File: src/rtl/sisc_pkg.sv
// Shared SISC definitions: opcodes, instruction field layout, fetch FSM encoding.
// Pure declarations; no timing or flow control of its own.
package sisc_pkg;

   localparam int INSTR_W = 32;
   localparam int PC_W    = 16;
   localparam int OPC_W   = 4;
   localparam int TMO_W   = 4;

   localparam int OPC_MSB = 31;
   localparam int OPC_LSB = 28;
   localparam int MM_MSB  = 27;
   localparam int MM_LSB  = 24;
   localparam int IMM_MSB = 15;
   localparam int IMM_LSB = 0;

   localparam logic [OPC_W-1:0] NOOP   = 4'd0;
   localparam logic [OPC_W-1:0] LOD    = 4'd1;
   localparam logic [OPC_W-1:0] STR    = 4'd2;
   localparam logic [OPC_W-1:0] BRA    = 4'd4;
   localparam logic [OPC_W-1:0] BRR    = 4'd5;
   localparam logic [OPC_W-1:0] BNE    = 4'd6;
   localparam logic [OPC_W-1:0] ALU_OP = 4'd8;
   localparam logic [OPC_W-1:0] HLT    = 4'd15;

   localparam logic [3:0] AM_IMM = 4'd8;

   // Cycles spent in WAIT without an ack before the fetch is declared dead.
   localparam int FETCH_TIMEOUT = 15;

   typedef enum logic [1:0] {
      IDLE = 2'd0,
      WAIT = 2'd1,
      ERR  = 2'd2
   } fetch_state_t;

   // Field order matches the bit positions above.
   typedef struct packed {
      logic [OPC_W-1:0] opcode;
      logic [3:0]       mm;
      logic [7:0]       rsvd;
      logic [15:0]      imm;
   } instr_t;

   function automatic logic [OPC_W-1:0] instr_opcode(input logic [INSTR_W-1:0] w);
      return w[OPC_MSB:OPC_LSB];
   endfunction

   function automatic logic is_halt(input logic [INSTR_W-1:0] w);
      return instr_opcode(w) == HLT;
   endfunction

endpackage

File: src/rtl/pc_unit.sv
// Program counter with +1 / relative / absolute next-PC selection, mod 2^16.
// Updates on the clock edge when enabled; synchronous clear has priority; no backpressure.
module pc_unit
   import sisc_pkg::*;
(
   input  logic            clk,
   input  logic            rst_f,
   input  logic            pc_rst,
   input  logic            pc_write,
   input  logic            pc_sel,
   input  logic            br_sel,
   input  logic [PC_W-1:0] imm,
   output logic [PC_W-1:0] pc
);

   logic [PC_W-1:0] pc_q;
   logic [PC_W-1:0] pc_inc;
   logic [PC_W-1:0] pc_rel;
   logic [PC_W-1:0] pc_tgt;
   logic [PC_W-1:0] pc_nxt;

   // Relative offsets are two's complement; plain 16-bit wraparound handles both directions.
   always_comb begin
      pc_inc = pc_q + PC_W'(1);
      pc_rel = pc_q + imm;
      pc_tgt = br_sel ? imm : pc_rel;
      pc_nxt = pc_sel ? pc_tgt : pc_inc;
   end

   always_ff @(posedge clk or posedge rst_f) begin
      if (rst_f) begin
         pc_q <= '0;
      end else if (pc_rst) begin
         pc_q <= '0;
      end else if (pc_write) begin
         pc_q <= pc_nxt;
      end
   end

   assign pc = pc_q;

endmodule

File: src/rtl/instr_fetch.sv
// Instruction fetch: PC, fetch FSM with timeout, IR, halt, status and instruction count.
// IR loads on the ack edge (ir_valid one cycle later); ir_load is ignored while busy or halted.
module instr_fetch
   import sisc_pkg::*;
(
   input  logic               clk,
   input  logic               rst_f,
   input  logic               pc_rst,
   input  logic               pc_write,
   input  logic               pc_sel,
   input  logic               br_sel,
   input  logic               ir_load,
   input  logic               stat_we,
   input  logic [3:0]         stat_in,
   output logic               imem_req,
   output logic [PC_W-1:0]    imem_addr,
   input  logic               imem_ack,
   input  logic [INSTR_W-1:0] imem_rdata,
   output logic [INSTR_W-1:0] ir,
   output logic [OPC_W-1:0]   opcode,
   output logic [3:0]         mm,
   output logic [3:0]         stat,
   output logic [PC_W-1:0]    pc,
   output logic               ir_valid,
   output logic               ir_busy,
   output logic               halted,
   output logic               fetch_err,
   output logic [15:0]        instr_cnt
);

   fetch_state_t     state_q;
   fetch_state_t     state_nxt;
   logic [TMO_W-1:0] tmo_q;
   instr_t           ir_q;
   logic             start_fetch;
   logic             load_ir;
   logic             fetch_tmo;

   pc_unit u_pc (
      .clk      (clk),
      .rst_f    (rst_f),
      .pc_rst   (pc_rst),
      .pc_write (pc_write),
      .pc_sel   (pc_sel),
      .br_sel   (br_sel),
      .imm      (ir_q.imm),
      .pc       (pc)
   );

   always_ff @(posedge clk or posedge rst_f) begin
      if (rst_f) begin
         state_q <= IDLE;
      end else begin
         state_q <= state_nxt;
      end
   end

   // Ack only counts in WAIT, so a stray ack in IDLE/ERR or after a reset is dropped here.
   always_comb begin
      state_nxt   = state_q;
      start_fetch = 1'b0;
      load_ir     = 1'b0;
      fetch_tmo   = 1'b0;
      ir_busy     = 1'b1;
      case (state_q)
         IDLE: begin
            ir_busy = 1'b0;
            if (ir_load && !halted) begin
               start_fetch = 1'b1;
               state_nxt   = WAIT;
            end
         end
         WAIT: begin
            if (imem_ack) begin
               load_ir   = 1'b1;
               state_nxt = IDLE;
            end else if (tmo_q == TMO_W'(FETCH_TIMEOUT - 1)) begin
               fetch_tmo = 1'b1;
               state_nxt = ERR;
            end
         end
         ERR: begin
            state_nxt = ERR;
         end
         default: begin
            state_nxt = IDLE;
         end
      endcase
   end

   // Address is captured at fetch start so PC updates during WAIT do not disturb it.
   always_ff @(posedge clk or posedge rst_f) begin
      if (rst_f) begin
         imem_req  <= 1'b0;
         imem_addr <= '0;
      end else if (start_fetch) begin
         imem_req  <= 1'b1;
         imem_addr <= pc;
      end else if (load_ir || fetch_tmo) begin
         imem_req  <= 1'b0;
      end
   end

   always_ff @(posedge clk or posedge rst_f) begin
      if (rst_f) begin
         tmo_q <= '0;
      end else if (start_fetch) begin
         tmo_q <= '0;
      end else if (state_q == WAIT && !imem_ack && !fetch_tmo) begin
         tmo_q <= tmo_q + TMO_W'(1);
      end
   end

   always_ff @(posedge clk or posedge rst_f) begin
      if (rst_f) begin
         ir_q      <= '0;
         ir_valid  <= 1'b0;
         halted    <= 1'b0;
         instr_cnt <= '0;
      end else begin
         ir_valid <= load_ir;
         if (load_ir) begin
            ir_q <= instr_t'(imem_rdata);
            if (is_halt(imem_rdata)) begin
               halted <= 1'b1;
            end
            if (instr_cnt != 16'hFFFF) begin
               instr_cnt <= instr_cnt + 16'd1;
            end
         end
      end
   end

   always_ff @(posedge clk or posedge rst_f) begin
      if (rst_f) begin
         fetch_err <= 1'b0;
      end else if (fetch_tmo) begin
         fetch_err <= 1'b1;
      end
   end

   always_ff @(posedge clk or posedge rst_f) begin
      if (rst_f) begin
         stat <= '0;
      end else if (stat_we) begin
         stat <= stat_in;
      end
   end

   assign ir     = ir_q;
   assign opcode = ir_q.opcode;
   assign mm     = ir_q.mm;

endmodule

File: config.mk
export PLATFORM = ihp-sg13g2
export DESIGN_NAME = instr_fetch
export DESIGN_NICKNAME = d
export VERILOG_FILES = /design/src/rtl/sisc_pkg.sv /design/src/rtl/pc_unit.sv /design/src/rtl/instr_fetch.sv
export SDC_FILE = /design/constraint.sdc
export NUM_CORES = 1
export LEC_CHECK = 0
export BUFFER_PORTS_ARGS = -buffer_cell sg13g2_buf_2
export CORE_MARGIN = 25
export CORE_UTILIZATION = 56
export CTS_BUF_LIST = sg13g2_buf_4 sg13g2_buf_8
export DETAILED_ROUTE_END_ITERATION = 8
export GPL_TIMING_DRIVEN = 0
export PLACE_DENSITY = 0.82
export SLEW_MARGIN = 5
export SYNTH_ARGS = -nofsm -noshare
export SYNTH_HDL_FRONTEND = slang
export SYNTH_SLANG_ARGS = --single-unit
File: constraint.sdc
create_clock -name clk -period 2.9 [get_ports clk]
set_clock_uncertainty 0.15 [all_clocks]
set_input_delay 0.58 -clock clk [delete_from_list [all_inputs] [get_ports clk]]
set_output_delay 0.58 -clock clk [all_outputs]
set_load 0.02 [all_outputs]
File: ihp-sg13g2_excerpts/config.mk
# Excerpt of ihp-sg13g2/config.mk
# The design's config.mk overrides what is set with ?=.
export DONT_USE_CELLS += \
sg13g2_lgcp_1 \
sg13g2_sighold \
sg13g2_slgcp_1 \
sg13g2_dfrbp_2
export CORE_MARGIN ?= 17.5
export PLACE_DENSITY ?= 0.65
export MIN_ROUTING_LAYER    ?= Metal2
export MAX_ROUTING_LAYER    ?= Metal5
File: ihp-sg13g2_excerpts/tech.lef
# Excerpt of ihp-sg13g2/lef/sg13g2_tech.lef
LAYER Metal2
  TYPE ROUTING ;
  DIRECTION VERTICAL ;
  PITCH 0.48 ;
  WIDTH 0.20 ;
END Metal2
LAYER Metal3
  TYPE ROUTING ;
  DIRECTION HORIZONTAL ;
  PITCH 0.42 ;
  WIDTH 0.20 ;
END Metal3
LAYER Metal4
  TYPE ROUTING ;
  DIRECTION VERTICAL ;
  PITCH 0.48 ;
  WIDTH 0.20 ;
END Metal4
LAYER Metal5
  TYPE ROUTING ;
  DIRECTION HORIZONTAL ;
  PITCH 0.42 ;
  WIDTH 0.20 ;
END Metal5
# Excerpt of ihp-sg13g2/lef/sg13g2_stdcell.lef
SITE CoreSite
  CLASS CORE ;
  SIZE 0.48 BY 3.78 ;
END CoreSite
File: ihp-sg13g2_excerpts/setRC.tcl
# Excerpt of ihp-sg13g2/setRC.tcl
# kohm/um and pF/um, for estimates until the routed wires are extracted.
set_layer_rc -layer Metal2 -resistance 2.53519E-03 -capacitance 1.69121E-04
set_layer_rc -layer Metal3 -resistance 1.54329E-03 -capacitance 1.82832E-04
set_layer_rc -layer Metal4 -resistance 6.31424E-04 -capacitance 1.66454E-04
set_layer_rc -layer Metal5 -resistance 6.84051E-04 -capacitance 8.57431E-05
set_wire_rc -signal -resistance 2.07259E-03 -capacitance 1.73072E-04
set_wire_rc -clock -resistance 2.48603E-03 -capacitance 1.44812E-04
File: ihp-sg13g2_excerpts/cells.lib
/* An excerpt, not the whole library; the values are those that the flow read. It holds, for a
   selection of cell families, the type with the most total area after synthesis (run 1). Some cells
   of the worst setup path after layout (run 1) are included. Some of that path's arcs have their
   delay table, with only the index points near the path's slews and loads. Of an arc's conditions,
   only those that set its delay on the path are kept. The other tables are samples, cut to their
   first index points. Other cells, attributes and tables are omitted. */
/* ihp-sg13g2/lib/sg13g2_stdcell_typ_1p20V_25C.lib */
library (sg13g2_stdcell_typ_1p20V_25C) {
  delay_model : table_lookup;
  capacitive_load_unit (1,pf);
  leakage_power_unit : "1pW";
  time_unit : "1ns";
  voltage_unit : "1V";
  input_threshold_pct_fall : 50;
  input_threshold_pct_rise : 50;
  nom_temperature : 25;
  nom_voltage : 1.2;
  output_threshold_pct_fall : 50;
  output_threshold_pct_rise : 50;
  slew_lower_threshold_pct_fall : 20;
  slew_lower_threshold_pct_rise : 20;
  slew_upper_threshold_pct_fall : 80;
  slew_upper_threshold_pct_rise : 80;
  operating_conditions (sg13g2_stdcell_typ_1p20V_25C) {
    process : 1;
    temperature : 25;
    voltage : 1.2;
  }
  lu_table_template (TIMING_DELAY_7x7ds1) {
    variable_1 : input_net_transition;
    variable_2 : total_output_net_capacitance;
  }
  power_lut_template (passive_POWER_7x1ds1) {
    variable_1 : input_transition_time;
  }
  cell (sg13g2_a21o_2) {
    area : 14.5152;
    pin (X) {
      direction : "output";
      function : "((A1*A2)+B1)";
      timing () {
        related_pin : "A2";
        timing_sense : positive_unate;
        timing_type : combinational;
        when : "!B1";
        cell_rise (TIMING_DELAY_7x7ds1) {
          index_1 ("0.0966, 0.174, 0.3294");
          index_2 ("0.001, 0.0468");
          values ( \
            "0.124156, 0.202096", \
            "0.149722, 0.229063", \
            "0.188454, 0.271042" \
          );
        }
      }
    }
    pin (A1) {
      direction : "input";
      capacitance : 0.00289873;
    }
    pin (A2) {
      direction : "input";
      capacitance : 0.00289238;
    }
    pin (B1) {
      direction : "input";
      capacitance : 0.00274853;
    }
  }
  cell (sg13g2_dfrbpq_1) {
    area : 48.9888;
    cell_leakage_power : 510.516;
    pin (Q) {
      direction : "output";
      function : "IQ";
      timing () {
        related_pin : "CLK";
        timing_sense : non_unate;
        timing_type : rising_edge;
        cell_rise (TIMING_DELAY_7x7ds1) {
          index_1 ("0.0186, 0.0966");
          index_2 ("0.0234, 0.039");
          values ( \
            "0.221556, 0.264872", \
            "0.259702, 0.303134" \
          );
        }
      }
    }
    pin (CLK) {
      direction : "input";
      capacitance : 0.00276968;
      internal_power () {
        rise_power (passive_POWER_7x1ds1) {
          index_1 ("0.0186, 0.0966");
          values ( \
            "0.0110468, 0.0106605" \
          );
        }
      }
    }
    pin (D) {
      direction : "input";
      capacitance : 0.00141962;
    }
    pin (RESET_B) {
      direction : "input";
      capacitance : 0.00508666;
    }
    ff (IQ,IQN) {
      clear : "RESET_B'";
      clocked_on : "CLK";
      next_state : "D";
    }
  }
  cell (sg13g2_mux2_1) {
    area : 18.144;
    cell_leakage_power : 246.339;
    pin (X) {
      direction : "output";
      function : "(!S*A0)+(S*A1)";
    }
    pin (A0) {
      direction : "input";
      capacitance : 0.00278055;
    }
    pin (A1) {
      direction : "input";
      capacitance : 0.00288461;
    }
    pin (S) {
      direction : "input";
      capacitance : 0.00505031;
    }
  }
  cell (sg13g2_nand2_1) {
    area : 7.2576;
    cell_leakage_power : 81.2456;
    pin (Y) {
      direction : "output";
      function : "!(A*B)";
    }
    pin (A) {
      direction : "input";
      capacitance : 0.00288593;
    }
    pin (B) {
      direction : "input";
      capacitance : 0.00297812;
    }
  }
  cell (sg13g2_o21ai_1) {
    area : 9.072;
    cell_leakage_power : 126.64;
    pin (Y) {
      direction : "output";
      function : "!((A1+A2)*B1)";
      timing () {
        related_pin : "A2";
        timing_sense : negative_unate;
        timing_type : combinational;
        cell_rise (TIMING_DELAY_7x7ds1) {
          index_1 ("0.0186, 0.0966, 0.174");
          index_2 ("0.001, 0.0234, 0.039");
          values ( \
            "0.0584838, 0.216364, 0.323736", \
            "0.0878974, 0.251992, 0.359716", \
            "0.108542, 0.286795, 0.394957" \
          );
        }
      }
    }
    pin (A1) {
      direction : "input";
      capacitance : 0.00337155;
    }
    pin (A2) {
      direction : "input";
      capacitance : 0.0033406;
    }
    pin (B1) {
      direction : "input";
      capacitance : 0.00320963;
    }
  }
  cell (sg13g2_or4_1) {
    area : 14.5152;
    pin (X) {
      direction : "output";
      function : "(A+B+C+D)";
      timing () {
        related_pin : "A";
        timing_sense : positive_unate;
        timing_type : combinational;
        cell_rise (TIMING_DELAY_7x7ds1) {
          index_1 ("0.174, 0.3294");
          index_2 ("0.001, 0.0234");
          values ( \
            "0.140399, 0.211122", \
            "0.184615, 0.257854" \
          );
        }
      }
    }
    pin (A) {
      direction : "input";
      capacitance : 0.00258785;
    }
    pin (B) {
      direction : "input";
      capacitance : 0.00249715;
    }
    pin (C) {
      direction : "input";
      capacitance : 0.00246439;
    }
    pin (D) {
      direction : "input";
      capacitance : 0.00238229;
    }
  }
  cell (sg13g2_xnor2_1) {
    area : 14.5152;
    cell_leakage_power : 194.767;
    pin (Y) {
      direction : "output";
      function : "!(A^B)";
    }
    pin (A) {
      direction : "input";
      capacitance : 0.00562179;
    }
    pin (B) {
      direction : "input";
      capacitance : 0.00508831;
    }
  }
}
======== Word-level counts from Yosys, hierarchy flattened ========
Cells that the tools add are included.
storage, ports and cells
  flip-flop bits (word level) ............. 94
  logic and storage cells ................. 59
operators by class
  add/sub/neg operators ................... 4
  equal/unequal tests ..................... 7
  mux-type cells .......................... 20
  reductions and logical operators ........ 14
operators by type and width
  operator                                                               number
  16-bit two-way mux                                                     4
  16-bit by 1-bit adder with 16-bit output, second input constant        2
  16-bit adder                                                           1
  16-bit != test, second input constant                                  1
  1-bit two-way mux                                                      10
  4-bit equality test, second input constant                             2
  4-bit two-way mux                                                      2
  2-bit two-way mux                                                      3
  2-bit case mux with 3 select lines                                     1
  2-bit AND reduction                                                    3
  2-bit nonzero test                                                     3
  4-bit by 1-bit adder with 4-bit output, second input constant          1
  1-bit logical AND                                                      3
  1-bit logical NOT                                                      3
  3-bit != test, second input constant                                   1
  2-bit by 1-bit equality test with 1-bit output, second input constant  1
  2-bit equality test, second input constant                             1
  2-bit logical NOT                                                      1
  2-bit != test, second input constant                                   1
  1-bit logical OR                                                       1

======== Depth between registers and ports, before layout ========
Gate-level depths: netlist (run 1).
  depth after elaboration ................. 8
  depth in mapped cells ................... 14
  mapped depth without buffers ............ 11

======== Modules after synthesis ========
Synthesis (run 1) repeated with hierarchy kept, for this count alone.
unflattened totals
  cells, all modules ...................... 570
  area, all modules ....................... 9,753.8 sq um
modules (own cells, without submodules)
  module       instances  cells each  area an instance (sq um)  sequential area each (sq um)
  instr_fetch  1          232         5,795.2                   3,821.1
  pc_unit      1          338         3,958.6                   783.8

======== Worst setup path after synthesis (run 1) ========
OpenSTA, ideal clock, no wires.
  path type ............................... reg-to-reg
  start ................................... reg ir_q (netlist bit ir[0])
  end ..................................... reg u_pc.pc_q[15] (netlist: u_pc.pc[15])
  setup time .............................. 0.127 ns
  data arrival time ....................... 1.998 ns
  required time ........................... 2.623 ns
  setup slack ............................. 0.625 ns
  stages on the path, launching flop included .. 15
  cell sequence ........................... dfrbpq_1 > buf_16 > a22oi_1 > o21ai_1 > a21o_2 > buf_8 > a221oi_1 > buf_4 > nor4_1 > nor4_1 > nor4_2 > or4_1 > nand4_1 > xnor2_1 > o21ai_1
between the ends
  cells in the longest elaborated chain, start to end .. 5
ends and longest elaborated chain
  what                      RTL line            text
  start: declaration        instr_fetch.sv:34   instr_t ir_q;
  start signal: assignment  instr_fetch.sv:123  ir_q <= instr_t'(imem_rdata);
  16-bit adder              pc_unit.sv:25       pc_rel = pc_q + imm;
  16-bit two-way mux        pc_unit.sv:26       pc_tgt = br_sel ? imm : pc_rel;
  16-bit two-way mux        pc_unit.sv:27       pc_nxt = pc_sel ? pc_tgt : pc_inc;
  16-bit two-way mux        pc_unit.sv:35       end else if (pc_write) begin
  16-bit two-way mux        pc_unit.sv:33       end else if (pc_rst) begin
  end signal: assignment    pc_unit.sv:36       pc_q <= pc_nxt;
  end: declaration          pc_unit.sv:16       logic [PC_W-1:0] pc_q;
No other way between the ends. The select of a mux whose other input is x is not followed.
A chain may end at the register's enable or synchronous reset.

======== Worst setup path after layout (run 1) ========
  start ................................... reg u_pc.pc_q[0] (netlist: u_pc.pc[0])
  end ..................................... reg u_pc.pc_q[15] (netlist: u_pc.pc[15])
between the ends
  cells in the longest elaborated chain, start to end .. 5
ends and longest elaborated chain
  what                    RTL line
  16-bit adder            pc_unit.sv:25
  16-bit two-way mux      pc_unit.sv:26
  16-bit two-way mux (*)  pc_unit.sv:27
  16-bit two-way mux (*)  pc_unit.sv:35
  16-bit two-way mux (*)  pc_unit.sv:33
Mark *: on every way between the ends. The rest lies on a longest branch, timed or not. The select of a mux whose other input is x is not followed.

======== The excerpt's cells in the synthesized netlist (run 1) ========
instances and area
  cell type                      number  area (sq um)
  dfrbpq_1                       94      4,604.9
  mux2_1                         46      834.6
  xnor2_1                        33      479.0
  o21ai_1                        49      444.5
  nand2_1                        44      319.3
  a21o_2                         1       14.5
  or4_1                          1       14.5
  types not in the excerpt (30)  286     2,906.1
  total                          554     9,617.6

======== Slew, load and delay along the final worst setup path (run 1) ========
With extracted wires. A load is pins plus wire; the timer also models wire resistance, so a delay can differ from the table's value at that load.
launch
  path type ............................... reg-to-reg
  launch clock arrival .................... 0.3344 ns
arcs
  cell type  timing arc  transitions  wire delay to the input (ns)  slew at the input (ns)  load capacitance (pF)  arc delay (ns)  output arrival (ns)
  dfrbpq_1   CLK->Q      rise->rise   0.0000                        0.0350                  0.0237                 0.2303          0.5646
  buf_16     A->X        rise->rise   0.0002                        0.1021                  0.0099                 0.0971          0.6619
  buf_1      A->X        rise->rise   0.0000                        0.0206                  0.0359                 0.1508          0.8127
  a22oi_1    A1->Y       rise->fall   0.0006                        0.1515                  0.0166                 0.1726          0.9859
  o21ai_1    A2->Y       fall->rise   0.0002                        0.1345                  0.0099                 0.1659          1.1520
  a21o_2     A2->X       rise->rise   0.0001                        0.1405                  0.0100                 0.1541          1.3062
  buf_8      A->X        rise->rise   0.0001                        0.0402                  0.0235                 0.0750          1.3814
  a221oi_1   A2->Y       rise->fall   0.0005                        0.0256                  0.0101                 0.0991          1.4809
  buf_4      A->X        fall->fall   0.0002                        0.1027                  0.0312                 0.1228          1.6039
  nor4_2     B->Y        fall->rise   0.0007                        0.0394                  0.0280                 0.2750          1.8796
  nor4_1     B->Y        rise->fall   0.0005                        0.2940                  0.0106                 0.1495          2.0296
  nor4_2     B->Y        fall->rise   0.0000                        0.0989                  0.0173                 0.2303          2.2600
  or4_1      A->X        rise->rise   0.0002                        0.2014                  0.0038                 0.1572          2.4173
  nand4_1    A->Y        rise->fall   0.0000                        0.0339                  0.0097                 0.1321          2.5494
  xnor2_1    B->Y        fall->fall   0.0001                        0.1383                  0.0090                 0.1486          2.6981
  o21ai_1    A2->Y       fall->rise   0.0001                        0.0756                  0.0027                 0.0923          2.7906
end of the path
  data arrival time ....................... 2.7906 ns
  required time ........................... 2.9574 ns
  setup slack ............................. 0.1668 ns

==> flow_metrics.env, run 1 <==
export IMPL_peakVddDrop_mv=7.39
export IMPL_antenna_cells=0
export IMPL_track_usage_pct=9.10
export IMPL_slew_limit_headroom_pct=78.6
export IMPL_fin_crit_ns=2.73
export IMPL_root_buffer="buf_4"
export IMPL_nWellTaps=0
export IMPL_cts_tree="built"
export IMPL_synthCells=554
export IMPL_drive_above_1_share_pct=25.3
export IMPL_grt_overflow=0
export IMPL_seqCellArea_sq_um=4600
export IMPL_place_congestion=0.590
export IMPL_path_max_fanout=8
export IMPL_rsz0062_at_grt="false"
export IMPL_hold_path_class="reg2reg"
export IMPL_die_area_sq_um=32800
export IMPL_hpwlAfterDp_mm=18.2
export IMPL_start_util_pct=57.3
export IMPL_yosysWarnings=1
export IMPL_wl_metal3_mm=9.83
export IMPL_design_area_sq_um=11600
export IMPL_finalMaxSlewViolations=0
export IMPL_cts_sinks=94
export IMPL_grt_max_degree=17
export IMPL_yosysSeqAreaShare_pct=47.9
export IMPL_highest_layer="Metal5"
export IMPL_reg2reg_depth=15
export IMPL_yosys_register_bits=94
export IMPL_max_stage_delay_ns=0.27
export IMPL_cap_violations=0
export IMPL_power_density_nw_per_um2=226
export IMPL_place_area_sq_um=11200
export IMPL_fin_crit_sh_pct=94.2
export IMPL_power_mw=2.62
export IMPL_die_width_microns=181
export IMPL_cp_slowest_cell="nor4_2"
export IMPL_clk_pin_slew_ns=0.04
export IMPL_syn_num_nets=599
export IMPL_drc=0
export IMPL_fin_nets=796
export IMPL_timing_hold_ws_ns=0.130
export IMPL_clk_latency_ns=0.34
export IMPL_start_kind="flop"
export IMPL_yosys_most_used_dff="dfrbpq_1"
export IMPL_routedLengthmetal2_mm=11.5
export IMPL_cp_end_kind="flop"
export IMPL_rows=34
export IMPL_min_path_cells=2
export IMPL_routed_wl_mm=22.5
export IMPL_htreeDepth=4
export IMPL_violations="fanout limit"
export IMPL_portBuffers=138
export IMPL_routedWlPerCell_microns=30.0
export IMPL_arrival_ns=2.79
export IMPL_hold_viol=0
export IMPL_via_per_inst=6.25
export IMPL_grt_pass1_wl_mm=33.9
export IMPL_grt_pass1_vias=4742
export IMPL_die_h_microns=181
export IMPL_max_freq_mhz=366
export IMPL_leakagePower_nw=401
export IMPL_multi_input_area_sq_um=4240
export IMPL_numCtsBuffers=17
export IMPL_drv_fanout=1
export IMPL_cts_buffer_depth=2
export IMPL_status="finished with violations"
export IMPL_drt_iter0_drc=349
export IMPL_num_vias=4697
export IMPL_synth_cell_types=37
export IMPL_ioPinCount=142
export IMPL_netlist_area_sq_um=9620
export IMPL_nFillCells=803
export IMPL_synthToLayoutAreaGrowth_pct=20.4
export IMPL_antenna_found_initial=0
export IMPL_first_pass_iters=4
export IMPL_detail_route_antenna_nets=0
export IMPL_worstPathRequired_ns=2.96
export IMPL_setup_viol=0
export IMPL_crit_chain="buf_16 -> buf_1 -> a22oi_1 -> o21ai_1 -> a21o_2 -> buf_8 -> a221oi_1 -> buf_4 -> nor4_2 -> nor4_1 -> nor4_2 -> or4_1 -> nand4_1 -> xnor2_1 -> o21ai_1"
export IMPL_wl_metal4_mm=1.19
export IMPL_tightestPinTransition_ns=0.536
export IMPL_core_sq_um=16800
export IMPL_setup_worst_path_class="reg2reg"
export IMPL_syn_avg_cell_area_sq_um=17.4
-- where the power goes --
| group | total, mW | internal [mW] | switching [mW] |
|---|---|---|---|
| Clock | 0.741 | 0.418 | 0.323 |
| Sequential | 1.76 | 1.76 | 0.00472 |
| Combinational | 0.117 | 0.0478 | 0.0695 |
-- metal layers --
| layer | vias to the layer above | GRT usage, % |
|---|---|---|
| Metal1 | 2367 | - |
| Metal2 | 2131 | 22.7 |
| Metal3 | 195 | 14.1 |
| Metal4 | 4 | 0.579 |
| Metal5 | - | 0 |
-- area by class of cell --
class,count,area share (%)
Sequential cell,94,39.7
Multi-Input combinational cell,383,36.6
Timing Repair Buffer,178,13.3
Buffer,55,5.81
Clock buffer,17,3.38
Inverter,22,1.08
Clock inverter,2,0.0940
-- cell usage after synthesis, types with 2 or more instances --
cell type | count | share of area, %
nand3b_1 | 3 | 0.40
a21o_1 | 6 | 0.79
and3_1 | 2 | 0.26
nand4_1 | 7 | 0.79
mux2_1 | 46 | 8.7
nand3_1 | 16 | 1.5
nor2_1 | 38 | 2.9
or3_1 | 5 | 0.66
buf_4 | 3 | 0.45
xor2_1 | 7 | 1.1
a221oi_1 | 6 | 0.91
or2_2 | 2 | 0.23
buf_16 | 2 | 0.94
inv_1 | 21 | 1.2
xnor2_1 | 33 | 5.0
nand2b_1 | 7 | 0.66
o21ai_1 | 49 | 4.6
buf_8 | 10 | 2.5
buf_2 | 7 | 0.66
nor3_1 | 14 | 1.3
a22oi_1 | 15 | 1.7
or2_1 | 9 | 0.85
buf_1 | 33 | 2.5
a21oi_1 | 25 | 2.4
nor2b_1 | 9 | 0.85
nor4_1 | 9 | 1.0
and2_1 | 16 | 1.5
or3_2 | 3 | 0.45
nor4_2 | 2 | 0.45
dfrbpq_1 | 94 | 48
nand2_1 | 44 | 3.3
and4_1 | 6 | 0.91
-- registers in the layout, summed over array words and instances, names as in the netlist --
signal / count
ir: 24
imem_addr: 16
instr_cnt: 16
u_pc.pc: 16
mm: 4
opcode: 4
stat: 4
tmo_q: 4
state_q: 2
fetch_err: 1
halted: 1
imem_req: 1
ir_valid: 1
-- cells in the final DEF, fill, tap and decap left out, drive strengths merged --
master,count
a21o,7
a21oi,25
a221oi,6
a22oi,15
and2,16
and3,2
and4,7
buf,250
dfrbpq,94
inv,24
mux2,47
nand2,44
nand2b,7
nand3,16
nand3b,3
nand4,7
nor2,38
nor2b,9
nor3,14
nor4,11
o21ai,49
or2,11
or3,8
or4,1
xnor2,33
xor2,7
-- final timing paths --
kind,start,end,slack (ns)
worst max-delay path,u_pc.pc[0]$_DFFE_PP0P_,u_pc.pc[15]$_DFFE_PP0P_,0.17
worst min-delay path,imem_addr[13]$_DFFE_PP0P_,imem_addr[13]$_DFFE_PP0P_,0.13
worst max register to register,u_pc.pc[0]$_DFFE_PP0P_,u_pc.pc[15]$_DFFE_PP0P_,0.17
worst min register to register,imem_addr[13]$_DFFE_PP0P_,imem_addr[13]$_DFFE_PP0P_,0.13
max in group asynchronous,rst_f,instr_cnt[11]$_DFFE_PP0P_,1.38
min in group asynchronous,rst_f,u_pc.pc[12]$_DFFE_PP0P_,0.58
-- kinds of logic (layout without fill, tap and decap cells) --
group,Yosys count,in the layout,share of synthesized area [%]
simple gates,194,194,18.4
buf+inv,77,274,8.30
compound gates,102,102,10.5
xor+xnor,40,40,6.04
flops,94,94,47.9
mux,47,47,8.89
-- through the flow --
step | utilization [%] | cells | setup WS (ns) | TNS, ns
2_1_floorplan | - | 554 | 0.341 | 0
3_3_place_gp | 64.8 | 692 | -0.274 | -23.31
3_5_place_dp | 66.5 | 732 | 0.0826 | 0
4_1_cts | 68.9 | 751 | 0.0682 | 0
5_1_grt | 69.0 | 751 | 0.0238 | 0
6_report | 69.0 | 751 | 0.167 | 0
-- what timing repair did --
| item | in CTS | in global routing |
|---|---|---|
| setup buffers | 0 | 0 |
| gates resized for setup | 0 | 2 |
| setup endpoints to repair | 0 | 4 |
| hold buffers | 0 | 0 |
-- worst max-delay path: cells and delay by family (launching register included) --
| kind | cells | cell delay [ns] |
|---|---|---|
| flip-flops | 1 | 0.23 |
| AO/OA/AOI/OAI | 5 | 0.68 |
| XOR/XNOR | 1 | 0.15 |
| AND/OR/NAND/NOR | 5 | 0.94 |
| buffers and inverters | 4 | 0.45 |
Power figures use the tool's default switching activity.
==> run 2: changes to the inputs <==
--- a/config.mk
+++ b/config.mk
@@ -11,7 +11,7 @@
 export CTS_BUF_LIST = sg13g2_buf_4 sg13g2_buf_8
 export DETAILED_ROUTE_END_ITERATION = 8
 export GPL_TIMING_DRIVEN = 0
-export PLACE_DENSITY = 0.82
+export PLACE_DENSITY = 0.84
 export SLEW_MARGIN = 5
 export SYNTH_ARGS = -nofsm -noshare
 export SYNTH_HDL_FRONTEND = slang
==> run 2 against run 1 <==
The run still ends with fanout limit unresolved. Via count is 2.3% higher. Combinational power hardly changed. Sequential power hardly changed. First-iteration DRC count is 0.29% higher. Sequential share of layout area hardly changed. Cell count is 0.13% higher. Register-to-register slack better by 0.07 ns. Final area hardly changed. Critical path depth stayed put. Worst setup slack better by 0.067 ns. Largest power group unchanged. Highest routed layer is now Metal4.
==> flow_metrics.env, run 2 (synthesis results as in run 1) <==
export IMPL_cts_buffer_depth=2
export IMPL_drt_iter0_drc=350
export IMPL_hpwlAfterDp_mm=17.7
export IMPL_status="finished with violations"
export IMPL_multi_input_area_sq_um=4240
export IMPL_cp_end_kind="flop"
export IMPL_die_area_sq_um=32800
export IMPL_die_h_microns=181
export IMPL_numCtsBuffers=17
export IMPL_peakVddDrop_mv=4.00
export IMPL_clk_latency_ns=0.34
export IMPL_layout_cells_non_filler=752
export IMPL_num_vias=4807
export IMPL_root_buffer="buf_4"
export IMPL_hold_path_class="reg2reg"
export IMPL_htreeDepth=4
export IMPL_worstReg2RegEnd="u_pc.pc[14]$_DFFE_PP0P_"
export IMPL_dp_cells=733
export IMPL_drv_fanout=1
export IMPL_routed_wl_mm=21.9
export IMPL_arrival_ns=2.73
export IMPL_track_usage_pct=8.85
export IMPL_core_sq_um=16800
export IMPL_hold_end="imem_addr[11]$_DFFE_PP0P_"
export IMPL_rows=34
export IMPL_clk_pin_slew_ns=0.04
export IMPL_place_congestion=0.566
export IMPL_cts_setup_buffers=0
export IMPL_place_ws_ns=0.165
export IMPL_fin_tns_setup_ns=0
export IMPL_setup_worst_path_class="reg2reg"
export IMPL_reg2reg_depth=15
export IMPL_nWellTaps=0
export IMPL_drc=0
export IMPL_largest_register_ffs=24
export IMPL_r2r_start="u_pc.pc[0]$_DFFE_PP0P_"
export IMPL_setup_viol=0
export IMPL_leakagePower_nw=404
export IMPL_layout_common_cells="buf_2 (145), dfrbpq_1 (94), buf_1 (74)"
export IMPL_drive_above_1_share_pct=25.3
export IMPL_routedLengthmetal2_mm=11.2
export IMPL_fin_crit_sh_pct=91.9
export IMPL_seqCellArea_sq_um=4600
export IMPL_ioPinCount=142
export IMPL_finalWorstSetupSlack_ns=0.234
export IMPL_regToRegSetupSlack_ns=0.23
export IMPL_min_from="imem_addr[11]$_DFFE_PP0P_"
export IMPL_first_pass_iters=5
export IMPL_start_util_pct=57.3
export IMPL_via_per_inst=6.39
export IMPL_min_path_cells=2
export IMPL_power_density_nw_per_um2=226
export IMPL_fin_util_pct=69.1
export IMPL_max_freq_mhz=375
export IMPL_wl_metal4_mm=1.34
export IMPL_worstPathRequired_ns=2.96
export IMPL_cap_violations=0
export IMPL_mostFrequentLayoutCell="buf_2"
export IMPL_hold_viol=0
export IMPL_grt_overflow=0
export IMPL_grt_pass1_vias=4653
export IMPL_nFillCells=795
export IMPL_die_width_microns=181
export IMPL_cts_sinks=94
export IMPL_wl_metal3_mm=9.40
export IMPL_highest_layer="Metal4"
export IMPL_routedWlPerCell_microns=29.1
export IMPL_rsz0062_at_grt="false"
export IMPL_cts_tree="built"
export IMPL_synthToLayoutAreaGrowth_pct=20.5
export IMPL_tightestPinTransition_ns=0.529
export IMPL_detail_route_antenna_nets=0
export IMPL_fin_crit_ns=2.67
export IMPL_violations="fanout limit"
export IMPL_path_max_fanout=8
export IMPL_grt_max_degree=17
export IMPL_portBuffers=138
export IMPL_cts_hold_buf=0
export IMPL_antenna_cells=0
export IMPL_start_kind="flop"
export IMPL_fin_nets=797
export IMPL_grt_pass1_wl_mm=33.3
export IMPL_slew_limit_headroom_pct=78.9
export IMPL_finalMaxSlewViolations=0
export IMPL_antenna_found_initial=0
run 2: cell type report:
class | count | share of cell area (%)
Buffer | 55 | 5.81
Clock buffer | 17 | 3.38
Clock inverter | 2 | 0.0939
Inverter | 22 | 1.08
Multi-Input combinational cell | 383 | 36.5
Sequential cell | 94 | 39.7
Timing Repair Buffer | 179 | 13.4
run 2: critical path, stage by stage (launching register included):
cell and delay, ns:
dfrbpq_1 0.23, buf_16 0.10, buf_1 0.16, a22oi_1 0.16, o21ai_1 0.15, a21o_2 0.15
buf_8 0.08, a221oi_1 0.10, buf_4 0.12, nor4_2 0.24, nor4_1 0.15, nor3_1 0.20
nor2b_1 0.18, a21oi_1 0.10, a221oi_1 0.20, nor3_1 0.08
run 2: how the worst max path moves through the flow:
stage,from,end,slack [ns],depth (start not counted)
after floorplan,rst_f,fetch_err$_DFFE_PP0P_,0.34,1
after global placement,rst_f,u_pc.pc[5]$_DFFE_PP0P_,-0.27,2
after detailed placement,u_pc.pc[0]$_DFFE_PP0P_,u_pc.pc[14]$_DFFE_PP0P_,0.17,15
after CTS,u_pc.pc[0]$_DFFE_PP0P_,u_pc.pc[15]$_DFFE_PP0P_,0.13,15
after global routing,u_pc.pc[0]$_DFFE_PP0P_,u_pc.pc[14]$_DFFE_PP0P_,0.03,15
final,u_pc.pc[0]$_DFFE_PP0P_,u_pc.pc[14]$_DFFE_PP0P_,0.23,15
run 2: timing repair:
action,4_1_cts,5_1_grt
endpoints found under the setup margin,0,4
endpoints found under the hold margin,0,0
gates resized for setup,0,2
run 2: routing by layer:
metal / vias to the layer above / global-route usage [%]
Metal5: - / 0
Metal4: 0 / 0.148
Metal3: 237 / 13.2
Metal2: 2200 / 23.2
Metal1: 2370 / -
run 2: power breakdown:
| group | internal, mW | switching (mW) | total [mW] |
|---|---|---|---|
| Clock | 0.418 | 0.324 | 0.742 |
| Combinational | 0.0480 | 0.0698 | 0.118 |
| Sequential | 1.76 | 0.00465 | 1.76 |
| Total | 2.22 | 0.398 | 2.62 |
run 2: metrics by stage:
step                area, sq um  power (mW)  hold slack [ns]
floorplan                  9620        1.85            0.135
global placement          10900        1.89            0.124
detailed placement        11200        1.90            0.130
CTS                       11600        2.64            0.141
global route              11600        2.69            0.156
finish                    11600        2.62            0.137
==> run 3: changes to the inputs <==
--- a/config.mk
+++ b/config.mk
@@ -9,9 +9,11 @@
 export CORE_MARGIN = 25
 export CORE_UTILIZATION = 56
 export CTS_BUF_LIST = sg13g2_buf_4 sg13g2_buf_8
+export CTS_CLUSTER_SIZE = 4
 export DETAILED_ROUTE_END_ITERATION = 8
 export GPL_TIMING_DRIVEN = 0
 export PLACE_DENSITY = 0.84
+export REMOVE_ABC_BUFFERS = 1
 export SLEW_MARGIN = 5
 export SYNTH_ARGS = -nofsm -noshare
 export SYNTH_HDL_FRONTEND = slang
==> run 3 against run 2 <==
The flow still finishes with violations (fanout limit). Power shrank 0.64%. Worst hold slack gained 0.0019 ns. Combinational power shrank 5%. First-iteration DRC count grew 49%. Core utilization shrank 2.9 points. Global-route usage shrank 0.071 points. Worst setup slack gained 0.030 ns. Final area shrank 4.3%. Largest cell class unchanged.
==> flow_metrics.env, run 3 (synthesis results as in run 1) <==
export IMPL_finalWorstSetupSlack_ns=0.264
export IMPL_die_area_sq_um=32800
export IMPL_setup_viol=0
export IMPL_power_mw=2.60
export IMPL_wl_metal4_microns=904
export IMPL_fin_crit_ns=2.64
export IMPL_nWellTaps=0
export IMPL_max_stage_delay_ns=0.40
export IMPL_peakVddDrop_mv=3.89
export IMPL_p_clk_share_pct=28.1
export IMPL_routedLengthmetal2_mm=11.4
export IMPL_numCtsBuffers=17
export IMPL_drc=0
export IMPL_path_max_fanout=8
export IMPL_drive_above_1_share_pct=23.7
export IMPL_critical_path_top_delay_family="compound AO/OA/AOI/OAI gates"
export IMPL_highest_layer="Metal4"
export IMPL_cts_buffer_depth=2
export IMPL_setup_worst_path_class="reg2reg"
export IMPL_cts_tree="built"
export IMPL_routedWlPerCell_microns=30.0
export IMPL_synthToLayoutAreaGrowth_pct=15.4
export IMPL_arrival_ns=2.70
export IMPL_place_area_sq_um=10700
export IMPL_track_usage_pct=8.78
export IMPL_sequentialPowerShare_pct=67.6
export IMPL_antenna_found_initial=0
export IMPL_path_buf_inv=2
export IMPL_finalMaxSlewViolations=0
export IMPL_multi_input_area_sq_um=4240
export IMPL_cts_sinks=94
export IMPL_via_per_inst=6.50
export IMPL_place_ws_ns=0.225
export IMPL_core_sq_um=16800
export IMPL_cp_end_kind="flop"
export IMPL_hold_path_class="reg2reg"
export IMPL_routed_wl_mm=21.7
export IMPL_cts_setup_buffers=0
export IMPL_leakagePower_nw=423
export IMPL_p_sw_mw=0.386
export IMPL_grt_overflow=0
export IMPL_fin_nets=766
export IMPL_grt_pass1_vias=4704
export IMPL_design_area_sq_um=11100
export IMPL_worstPathRequired_ns=2.96
export IMPL_combPwrFrac_pct=4.3
export IMPL_clk_latency_ns=0.34
export IMPL_largest_register_ffs=24
export IMPL_violations="fanout limit"
export IMPL_cp_slowest_cell="a221oi_1"
export IMPL_power_density_nw_per_um2=235
export IMPL_die_h_microns=181
export IMPL_num_vias=4690
export IMPL_wl_metal3_mm=9.39
export IMPL_grt_max_degree=17
export IMPL_layout_common_cells="buf_2 (141), dfrbpq_1 (94), buf_1 (62)"
export IMPL_nFillCells=822
export IMPL_drt_iter0_drc=523
export IMPL_die_width_microns=181
export IMPL_rsz0062_at_grt="false"
export IMPL_mostFrequentLayoutCell="buf_2"
export IMPL_max_freq_mhz=379
export IMPL_htreeDepth=4
export IMPL_rows=34
export IMPL_crit_chain="buf_1 -> buf_1 -> a22oi_1 -> o21ai_1 -> a21o_2 -> a221oi_1 -> nor4_2 -> nor4_1 -> nor4_2 -> or4_1 -> nand4_1 -> xnor2_1 -> o21ai_1"
export IMPL_root_buffer="buf_4"
export IMPL_hpwlAfterDp_mm=17.4
export IMPL_portBuffers=141
export IMPL_first_pass_iters=5
export IMPL_cap_violations=0
export IMPL_seqCellArea_sq_um=4600
export IMPL_tightestPinTransition_ns=0.487
export IMPL_grt_pass1_wl_mm=33.2
export IMPL_cts_hold_buf=0
export IMPL_power_internal_mw=2.22
export IMPL_start_kind="flop"
export IMPL_swShare_pct=14.8
export IMPL_start_util_pct=57.3
export IMPL_status="finished with violations"
export IMPL_antenna_cells=0
export IMPL_drv_fanout=1
export IMPL_fin_crit_sh_pct=90.9
export IMPL_fin_util_pct=66.1
export IMPL_timing_hold_ws_ns=0.139
export IMPL_slew_limit_headroom_pct=80.6
export IMPL_detail_route_antenna_nets=0
export IMPL_ioPinCount=142
export IMPL_hold_viol=0
export IMPL_clk_pin_slew_ns=0.04
export IMPL_place_congestion=0.568
-- run 3: final timing paths --
path / startpoint / endpoint / slack, ns / cells past startpoint
max reg2reg: u_pc.pc[1]$_DFFE_PP0P_ / u_pc.pc[15]$_DFFE_PP0P_ / 0.26 / 13
min in group asynchronous: rst_f / imem_addr[2]$_DFFE_PP0P_ / 0.61 / 4
min: imem_addr[11]$_DFFE_PP0P_ / imem_addr[11]$_DFFE_PP0P_ / 0.14 / 2
max: u_pc.pc[1]$_DFFE_PP0P_ / u_pc.pc[15]$_DFFE_PP0P_ / 0.26 / 13
min reg2reg: imem_addr[11]$_DFFE_PP0P_ / imem_addr[11]$_DFFE_PP0P_ / 0.14 / 2
max in group asynchronous: rst_f / u_pc.pc[0]$_DFFE_PP0P_ / 1.56 / 5
-- run 3: through the flow --
stage / TNS [ns] / cells
5_1_grt: 0 / 721
6_report: 0 / 721
2_1_floorplan: 0 / 499
3_3_place_gp: -24.54 / 640
4_1_cts: 0 / 721
3_5_place_dp: 0 / 702
-- run 3: final cells by class --
class	instances	area share, %
clock buffer	17	3.53
sequential	94	41.5
multi-input combinational	383	38.2
inverter	22	1.13
timing repair buffer	203	15.6
clock inverter	2	0.0981
-- run 3: worst reg2reg max path: stages, from the launching register on --
cell and delay (ns):
dfrbpq_1 0.17, buf_1 0.11, buf_1 0.16, a22oi_1 0.17, o21ai_1 0.12, a21o_2 0.19
a221oi_1 0.40, nor4_2 0.20, nor4_1 0.29, nor4_2 0.13, or4_1 0.23, nand4_1 0.06
xnor2_1 0.07, o21ai_1 0.08
-- run 3: power by group through the flow --
| stage | sequential (mW) | clock, mW | combinational, mW |
|---|---|---|---|
| 2_1_floorplan | 1.79 | 0 | 0.0381 |
| 3_3_place_gp | 1.79 | 0 | 0.0893 |
| 3_5_place_dp | 1.78 | 0 | 0.111 |
| 4_1_cts | 1.76 | 0.745 | 0.111 |
| 5_1_grt | 1.76 | 0.795 | 0.122 |
| 6_report | 1.76 | 0.731 | 0.112 |
-- run 3: timing repair --
action	in CTS	in global routing
hold endpoints to repair	0	0
endpoints found under the setup margin	0	2
resized for setup	0	2
-- run 3: routing by layer --
layer | vias to the layer above | GRT usage (%)
Metal5 | - | 0
Metal3 | 192 | 13.5
Metal2 | 2193 | 22.5
Metal4 | 0 | 0.121
Metal1 | 2305 | -
